File: config.mk
export PLATFORM = ihp-sg13g2
export DESIGN_NAME = fila_instrucoes
export DESIGN_NICKNAME = d
export VERILOG_FILES = /design/src/rtl/fila_pkg.sv /design/src/rtl/fila_mem.sv /design/src/rtl/fila_instrucoes.sv
export SDC_FILE = /design/constraint.sdc
export NUM_CORES = 1
export LEC_CHECK = 0
export ABC_AREA = 1
export BUFFER_PORTS_ARGS = -buffer_cell sg13g2_buf_2
export CORE_MARGIN = 24
export CORE_UTILIZATION = 30
export DETAILED_ROUTE_END_ITERATION = 10
export GPL_TIMING_DRIVEN = 1
export PLACE_DENSITY = 0.46
export SLEW_MARGIN = 20
export SYNTH_ARGS = -nofsm -noshare
export SYNTH_HDL_FRONTEND = slang
export SYNTH_HIERARCHICAL = 1
export SYNTH_SLANG_ARGS = --single-unit
File: constraint.sdc
create_clock -name clk -period 1.9 [get_ports clk]
set_input_delay 0.475 -clock clk [delete_from_list [all_inputs] [get_ports clk]]
set_output_delay 0.475 -clock clk [all_outputs]
set_load 0.03 [all_outputs]
File: src/rtl/fila_pkg.sv
// Shared constants for the instruction queue; the HALT opcode is also used by
// the BIOS/memory selector.
package fila_pkg;

    localparam logic [5:0]  OPC_HALT  = 6'b111111;
    localparam int          OPC_MSB   = 31;
    localparam int          OPC_LSB   = 26;
    localparam logic [31:0] INSTR_NOP = 32'h00000000;

    typedef logic [OPC_MSB-OPC_LSB:0] opcode_t;

    function automatic logic is_halt(input logic [31:0] instr);
        opcode_t opc;
        opc = instr[OPC_MSB:OPC_LSB];
        return opc == OPC_HALT;
    endfunction

endpackage

File: src/rtl/fila_mem.sv
// Entry storage for the instruction queue: one synchronous write port and one
// asynchronous read port. Contents are not reset; occupancy lives in the parent.
module fila_mem #(
    parameter int DEPTH = 4,
    parameter int WIDTH = 64
) (
    input  logic                     clk,
    input  logic                     we,
    input  logic [$clog2(DEPTH)-1:0] waddr,
    input  logic [WIDTH-1:0]         wdata,
    input  logic [$clog2(DEPTH)-1:0] raddr,
    output logic [WIDTH-1:0]         rdata
);

    logic [WIDTH-1:0] mem [DEPTH];

    always_ff @(posedge clk) begin
        if (we) begin
            mem[waddr] <= wdata;
        end
    end

    assign rdata = mem[raddr];

endmodule

File: src/rtl/fila_instrucoes.sv
// Instruction prefetch queue between the BIOS/memory selector and decode.
// Optional same-cycle bypass into an empty queue: define FILA_BYPASS_EN.
module fila_instrucoes
    import fila_pkg::*;
#(
    parameter int DEPTH  = 4,
    parameter int DATA_W = 32,
    parameter int ADDR_W = 32
) (
    input  logic                       clk,
    input  logic                       reset,
    input  logic                       flush,
    input  logic                       in_valid,
    input  logic [DATA_W-1:0]          in_instr,
    input  logic [ADDR_W-1:0]          in_pc,
    output logic                       in_ready,
    output logic                       out_valid,
    output logic [DATA_W-1:0]          out_instr,
    output logic [ADDR_W-1:0]          out_pc,
    input  logic                       out_ready,
    output logic [$clog2(DEPTH+1)-1:0] count,
    output logic                       halt_pending
);

    localparam int PTR_W = $clog2(DEPTH);
    localparam int CNT_W = $clog2(DEPTH+1);
    localparam int ENT_W = DATA_W + ADDR_W;

    logic [PTR_W-1:0]  wptr;
    logic [PTR_W-1:0]  rptr;
    logic [ENT_W-1:0]  rdata;
    logic [DATA_W-1:0] head_instr;
    logic [ADDR_W-1:0] head_pc;
    logic              stored_valid;
    logic              bypass;
    logic              push;
    logic              pop;
    logic              push_store;
    logic              pop_store;

    // in_ready looks only at registered state so a full queue never accepts,
    // even when decode drains an entry in the same cycle.
    assign in_ready     = (count != CNT_W'(DEPTH)) && !halt_pending;
    assign stored_valid = (count != '0);
    assign push         = in_valid & in_ready;

`ifdef FILA_BYPASS_EN
    assign bypass = (count == '0) & push;
`else
    assign bypass = 1'b0;
`endif

    assign out_valid = stored_valid | bypass;
    assign pop       = out_valid & out_ready;

    // A bypassed word taken by decode never touches storage or occupancy.
    assign push_store = push & ~(bypass & out_ready);
    assign pop_store  = pop & ~bypass;

    assign {head_instr, head_pc} = rdata;

    always_comb begin
        out_instr = DATA_W'(INSTR_NOP);
        out_pc    = '0;
        if (bypass) begin
            out_instr = in_instr;
            out_pc    = in_pc;
        end else if (stored_valid) begin
            out_instr = head_instr;
            out_pc    = head_pc;
        end
    end

    fila_mem #(
        .DEPTH (DEPTH),
        .WIDTH (ENT_W)
    ) u_mem (
        .clk   (clk),
        .we    (push_store & ~flush),
        .waddr (wptr),
        .wdata ({in_instr, in_pc}),
        .raddr (rptr),
        .rdata (rdata)
    );

    // Flush wins over any handshake so nothing fetched before a mode switch survives.
    always_ff @(posedge clk or posedge reset) begin
        if (reset) begin
            wptr         <= '0;
            rptr         <= '0;
            count        <= '0;
            halt_pending <= 1'b0;
        end else if (flush) begin
            wptr         <= '0;
            rptr         <= '0;
            count        <= '0;
            halt_pending <= 1'b0;
        end else begin
            if (push_store) begin
                wptr <= wptr + PTR_W'(1);
            end
            if (pop_store) begin
                rptr <= rptr + PTR_W'(1);
            end
            case ({push_store, pop_store})
                2'b10:   count <= count + CNT_W'(1);
                2'b01:   count <= count - CNT_W'(1);
                default: count <= count;
            endcase
            // in_ready is low while a HALT is resident, so set and clear never coincide.
            if (pop_store && is_halt(head_instr[31:0])) begin
                halt_pending <= 1'b0;
            end else if (push_store && is_halt(in_instr[31:0])) begin
                halt_pending <= 1'b1;
            end
        end
    end

endmodule
==> reports/results.ini, run 1 <==
[floorplan]
die_w_um=347
core_area_um2=88200
placementRows=78
die-area_um2=121000
ioPinCount=139
initial_core_util=0.305
die_h_um=347
num_tap_cells=0

[yosys]
synth_area_um2=26900
synth.yosys.seq_area_share=0.481
ys.flop_type=dfrbpq_1
yosys_warnings=4
synth_cell_types=25
ys_seq_elements=264
synth_cells=1864
avgSynthCellArea_um2=14.4

[final_layout]
final_common_cell=nand2_1
final_cell_mix=1035 x nand2_1, 262 x dfrbpq_1, 256 x tiehi
drive_gt1_frac=0.142
final_area_um2=32100
seqCellArea_um2=12900
area_growth_pct=19.4
final_core_util=0.364
multi_input_area_um2=11400
final_nets=2462
n_antenna_cell=0
nFillCells=5885

[power]
power_density_nw_per_um2=715
peakVddDrop_uv=32100
switching_share=0.259
comb_power_share=0.274
p_int_mw=17.0
p_total_mw=23.0
p_sw_mw=5.96
seq_power_share=0.483
leakage_nw=3640
clkPwrFrac=0.243

[setup_path]
reg2reg_slack_ns=0.26
reg2reg_to=u_mem/mem[0][23]
crit_path_top_delay_cell=dfrbpq_2
crit_path_start_kind=flop
cp-end-kind=output port
critPathTopFamily=buffers and inverters
arrival_ns=1.30
crit_fanout=8
cp.required_ns=1.42
cp_cell_sequence=buf_8 -> buf_2 -> buf_4 -> nand2_1 -> nand2_1 -> nor2b_1 -> nor2_2 -> nor2b_2 -> buf_2
worstRegToRegCells=11
cp.buffers_inverters=4
slowest_delay_ns=0.21
crit_type=reg -> out
r2r-start=count[0]

[timing]
setup_tns_ns=0
max_clock_freq_mhz=564
fin_skew_ns=0.00406
min_period_over_period=0.932
setup_viol=0
timing_hold_violations_final=0
timing.final.ws_setup_ns=0.128
maxSlewHeadroom=0.884
min_period_ns=1.77
tightest_slew_ns=0.292
drv_fanout=0
drv_slew=0

[placed_design]
gp_congestion=0.516
placed_area_um2=29400
pre_cts_slack_ns=0.0729
io_buffers=138
hpwlAfterDp_um=48200

[global_route]
track_usage=0.0669
antenna_found_initial=0
grt.overflow.total=0
grt_max_degree=9
grt_pass1_vias=13100
grt_pass1_wl_um=93900

[clock_tree]
root_buffer=buf_16
cts_made_buffers=42
h-tree-depth=3
cts_tree=built
path_clk_slew_ns=0.02
cts_buffer_depth=3
cts_hold_buf=0
clk_latency_ns=0.27
clock_sinks=264

[min_path]
min_path_cells=2
hold_end=u_mem/mem[0][45]
hold_path.class=reg -> reg
min_from=u_mem/mem[0][45]

[route]
ant_nets=0
drtIter0Drc=380
route.detailed.drc=0
dr_wl_metal4_um=565
wl_metal3_um=28700
postRouteWirelength_um=61800
wl_metal2_um=32500
dr_total_vias=12200
dr.pass1.iters=4
routedWlPerCell_um=25.8
viasPerCell=5.08

[job]
max_cap_viol_count=0

[run_status]
outcome=complete, no violations

## tightest hold or removal path: cells and delay by family (launching register included)
family / cells / cell delay [ns]
flip-flops: 1 / 0.17
AND/OR/NAND/NOR: 2 / 0.08
## worst max path at each step
stage	from	cells after the start	end
after floorplan	in_valid	9	u_mem/mem[0][0]
after global routing	rptr[0]	9	out_instr[3]
final	rptr[0]	9	out_instr[0]
after global placement	in_valid	9	u_mem/mem[0][29]
after detailed placement	in_valid	9	u_mem/mem[0][23]
after CTS	rptr[1]	7	out_instr[0]
## area by class of cell
class                           instances  area share
Sequential cell                       264       0.403
Multi-Input combinational cell       1460       0.354
Timing Repair Buffer                  351       0.113
Clock buffer                           49      0.0692
Tie cell                              256      0.0578
Inverter                               18     0.00423
## per-stage QoR
stage	std cells	hold slack [ns]
after floorplan	2119	0.265
after global placement	2344	0.276
after detailed placement	2344	0.279
after CTS	2393	0.287
after global routing	2398	0.301
final	2398	0.286
## per-layer routing
metal   part of all wire  global-route usage
Metal5                 0                   0
Metal3              0.47               0.115
Metal4            0.0091                   0
Metal2              0.53               0.156
## power groups by stage
stage                     Combinational [mW]  Clock (mW)  Sequential, mW
after global routing                    7.04        5.90            11.3
after floorplan                         4.48           0            10.9
after CTS                               6.16        5.69            11.1
after detailed placement                6.04           0            11.2
final                                   6.31        5.59            11.1
after global placement                  6.01           0            11.1
## timing repair
action	CTS	global route
resized for setup	37	75
setup buffers	0	5
setup endpoints to repair	53	63
pin swaps	0	2
## cell families (layout without fill, tap and decap cells)
family	count (synthesis)	count (layout)	synth area share
and+or+nand+nor	1452	1452	0.416
DFF	264	264	0.481
buffers and inverters	139	418	0.100
AOI/OAI and AO/OA	8	8	0.00270
other	1	256	0.000270
## sequential cells by signal, indices dropped and copies added (netlist names)
register / flops
halt_pending: 1
rptr: 2
count: 3
wptr: 2
u_mem/mem: 256
## cells in the mapped netlist (2+ instances only)
| master | n | share of area |
|---|---|---|
| a21oi_1 | 5 | 0.0017 |
| buf_16 | 15 | 0.025 |
| buf_2 | 26 | 0.0088 |
| buf_4 | 27 | 0.015 |
| buf_8 | 53 | 0.046 |
| dfrbpq_1 | 264 | 0.48 |
| inv_1 | 13 | 0.0026 |
| inv_2 | 2 | 0.00054 |
| inv_8 | 2 | 0.0013 |
| nand2_1 | 1035 | 0.28 |
| nand2_2 | 4 | 0.0016 |
| nand3_1 | 136 | 0.046 |
| nand4_1 | 4 | 0.0016 |
| nor2_1 | 70 | 0.019 |
| nor2_2 | 4 | 0.0016 |
| nor2b_1 | 191 | 0.064 |
| nor3_1 | 3 | 0.0010 |
| o21ai_1 | 3 | 0.0010 |
Power figures use the tool's default switching activity.
==> run 2, diff against run 1 <==
- CORE_MARGIN: 24 -> default
==> run 2 against run 1 <==
First-iteration DRC count grew 42%. Wire length down 2.2%. Non-clock buffer count is 3 lower. Fmax is essentially flat. Critical path depth is the same. Design area is essentially flat. Via count up 0.20%. Die area decreased by 7.3%. Register-to-register slack worse by 0.06 ns. Critical path type unchanged.
==> reports/results.ini, run 2 (same netlist as run 1, synthesis figures left out) <==
[run_status]
outcome=complete, no violations  ; unchanged

[clock_tree]
clock_sinks=264  ; unchanged
h-tree-depth=3  ; unchanged
cts_hold_buf=0  ; unchanged
root_buffer=buf_16  ; unchanged
clk_latency_ns=0.27  ; about the same
cts_tree=built  ; unchanged
cts_buffer_depth=3  ; unchanged
path_clk_slew_ns=0.02  ; about the same
cts_made_buffers=42  ; unchanged

[timing]
drv_fanout=0  ; unchanged
timing_hold_violations_final=0  ; unchanged
timing.final.ws_setup_ns=0.128  ; about the same
maxSlewHeadroom=0.873  ; was 0.884
max_clock_freq_mhz=564  ; about the same
drv_slew=0  ; unchanged
setup_tns_ns=0  ; unchanged
rsz0062_at_grt=yes
min_period_ns=1.77  ; about the same
min_period_over_period=0.933  ; was 0.932
setup_viol=0  ; unchanged
tightest_slew_ns=0.318  ; was 0.292 ns
fin_skew_ns=0.00564  ; was 0.00406 ns

[setup_path]
cp-startpoint=rptr[0]  ; unchanged
arrival_ns=1.30  ; about the same
crit_path_start_kind=flop  ; unchanged
cp.required_ns=1.42  ; about the same
crit_type=reg -> out  ; unchanged
cp-end-kind=output port  ; unchanged
r2r-start=count[1]  ; was count[0]
crit_fanout=8  ; unchanged

[final_layout]
final_nets=2459  ; was 2462
n_antenna_cell=0  ; unchanged
largest-register=u_mem/mem  ; unchanged
largest_reg_flops=256  ; unchanged
final_common_cell=nand2_1  ; unchanged
area_growth_pct=19.3  ; was 19.4%
final_cell_count_no_fill=2395  ; was 2398
largestRegisters=u_mem/mem (256), count (3)  ; unchanged
drive_gt1_frac=0.142  ; about the same
nFillCells=5877  ; was 5885
final_cell_mix=1035 x nand2_1, 262 x dfrbpq_1, 256 x tiehi  ; unchanged

[power]
peakVddDrop_uv=36800  ; was 32100 uV
leakage_nw=3640  ; unchanged
power_density_nw_per_um2=716  ; was 715 nW/um^2

[global_route]
grt_max_degree=9  ; unchanged
grt_pass1_vias=13100  ; about the same
track_usage=0.0709  ; was 0.0669
antenna_found_initial=1  ; was 0
grt_pass1_wl_um=92400  ; was 93900 um
grt.overflow.total=0  ; unchanged

[placed_design]
gp_congestion=0.506  ; was 0.516
pre_cts_slack_ns=-0.00261  ; was 0.0729 ns
dp.cells=2345  ; was 2344
io_buffers=138  ; unchanged
hpwlAfterDp_um=47200  ; was 48200 um

[floorplan]
die-area_um2=112000  ; was 121000 um^2
num_tap_cells=0  ; unchanged
ioPinCount=139  ; unchanged
die_h_um=334  ; was 347 um
die_w_um=334  ; was 347 um
placementRows=78  ; unchanged
initial_core_util=0.305  ; unchanged
core_area_um2=88200  ; unchanged

[route]
dr.pass1.iters=4  ; unchanged
route.detailed.drc=0  ; unchanged
viasPerCell=5.10  ; was 5.08
routedWlPerCell_um=25.2  ; was 25.8 um
postRouteWirelength_um=60500  ; was 61800 um
ant_nets=0  ; unchanged
drtIter0Drc=540  ; was 380
dr_total_vias=12200  ; about the same

[min_path]
min_from=u_mem/mem[0][25]  ; was u_mem/mem[0][45]
hold_path.class=reg -> reg  ; unchanged

[job]
max_cap_viol_count=0  ; unchanged

run 2: cell count changes in the layout (fill, tap and decap cells not counted):
cell,previous run,this run
buf_1,100,111
nor2b_1,180,176
nor2b_2,12,16
nor2_1,57,47
inv_8,2,3
inv_2,1,2
buf_16,50,49
nor2_2,17,27
buf_2,188,172
buf_4,35,40
inv_4,2,1
inv_1,13,12
buf_8,27,25
run 2: area by class of cell:
cell class | count | area (um^2) | area share
repair buffers | 348 | 3540 | 0.110
tie cells | 256 | 1860 | 0.0579
multi-input cells | 1460 | 11400 | 0.355
inverters | 18 | 145 | 0.00452
clock buffers | 49 | 2220 | 0.0692
flip-flops and latches | 264 | 12900 | 0.403
run 2: through the flow:
stage	hold slack (ns)	cell area (um^2)	total power, mW	util
after floorplan	0.265	28800	15.4	-
after detailed placement	0.278	29400	17.2	0.333
after CTS	0.286	31700	22.9	0.360
after global routing	0.301	32100	24.2	0.364
after global placement	0.275	29400	17.1	0.333
final	0.282	32100	23.0	0.364
run 2: critical path: stages, from the launching register on:
cell	delay, ns
dfrbpq_2	0.25
buf_8	0.12
buf_8	0.09
buf_4	0.11
nand2_1	0.06
nand2_1	0.04
nor2b_1	0.04
nor2_2	0.08
nor2b_2	0.12
buf_2	0.12
run 2: timing repair:
action | 4_1_cts | 5_1_grt
pin swaps | 0 | 1
setup buffers | 0 | 1
resized for setup | 33 | 87
hold endpoints to repair | 0 | 0
endpoints found under the setup margin | 64 | 64
run 2: where the power goes:
group          total [mW]  switching [mW]  internal, mW
clock                5.60            1.85          3.75
combinational        6.29            3.41          2.88
sequential           11.1           0.715          10.4
total                23.0            5.97          17.0
run 2: final timing paths:
kind / to / slack [ns] / cells past startpoint
worst max-delay path: out_pc[5] / 0.13 / 9
max in group asynchronous: rptr[1] / 1.18 / 2
worst min-delay path: u_mem/mem[0][25] / 0.28 / 2
worst min register to register: u_mem/mem[0][25] / 0.28 / 2
worst max register to register: u_mem/mem[0][26] / 0.20 / 14
min in group asynchronous: halt_pending / 0.69 / 2
run 2: metal layers:
layer,up-vias,global-route usage,wire length (um)
Metal1,6719,-,-
Metal2,5406,0.171,32400
Metal3,88,0.118,27300
Metal4,0,0,715
Metal5,-,0,0
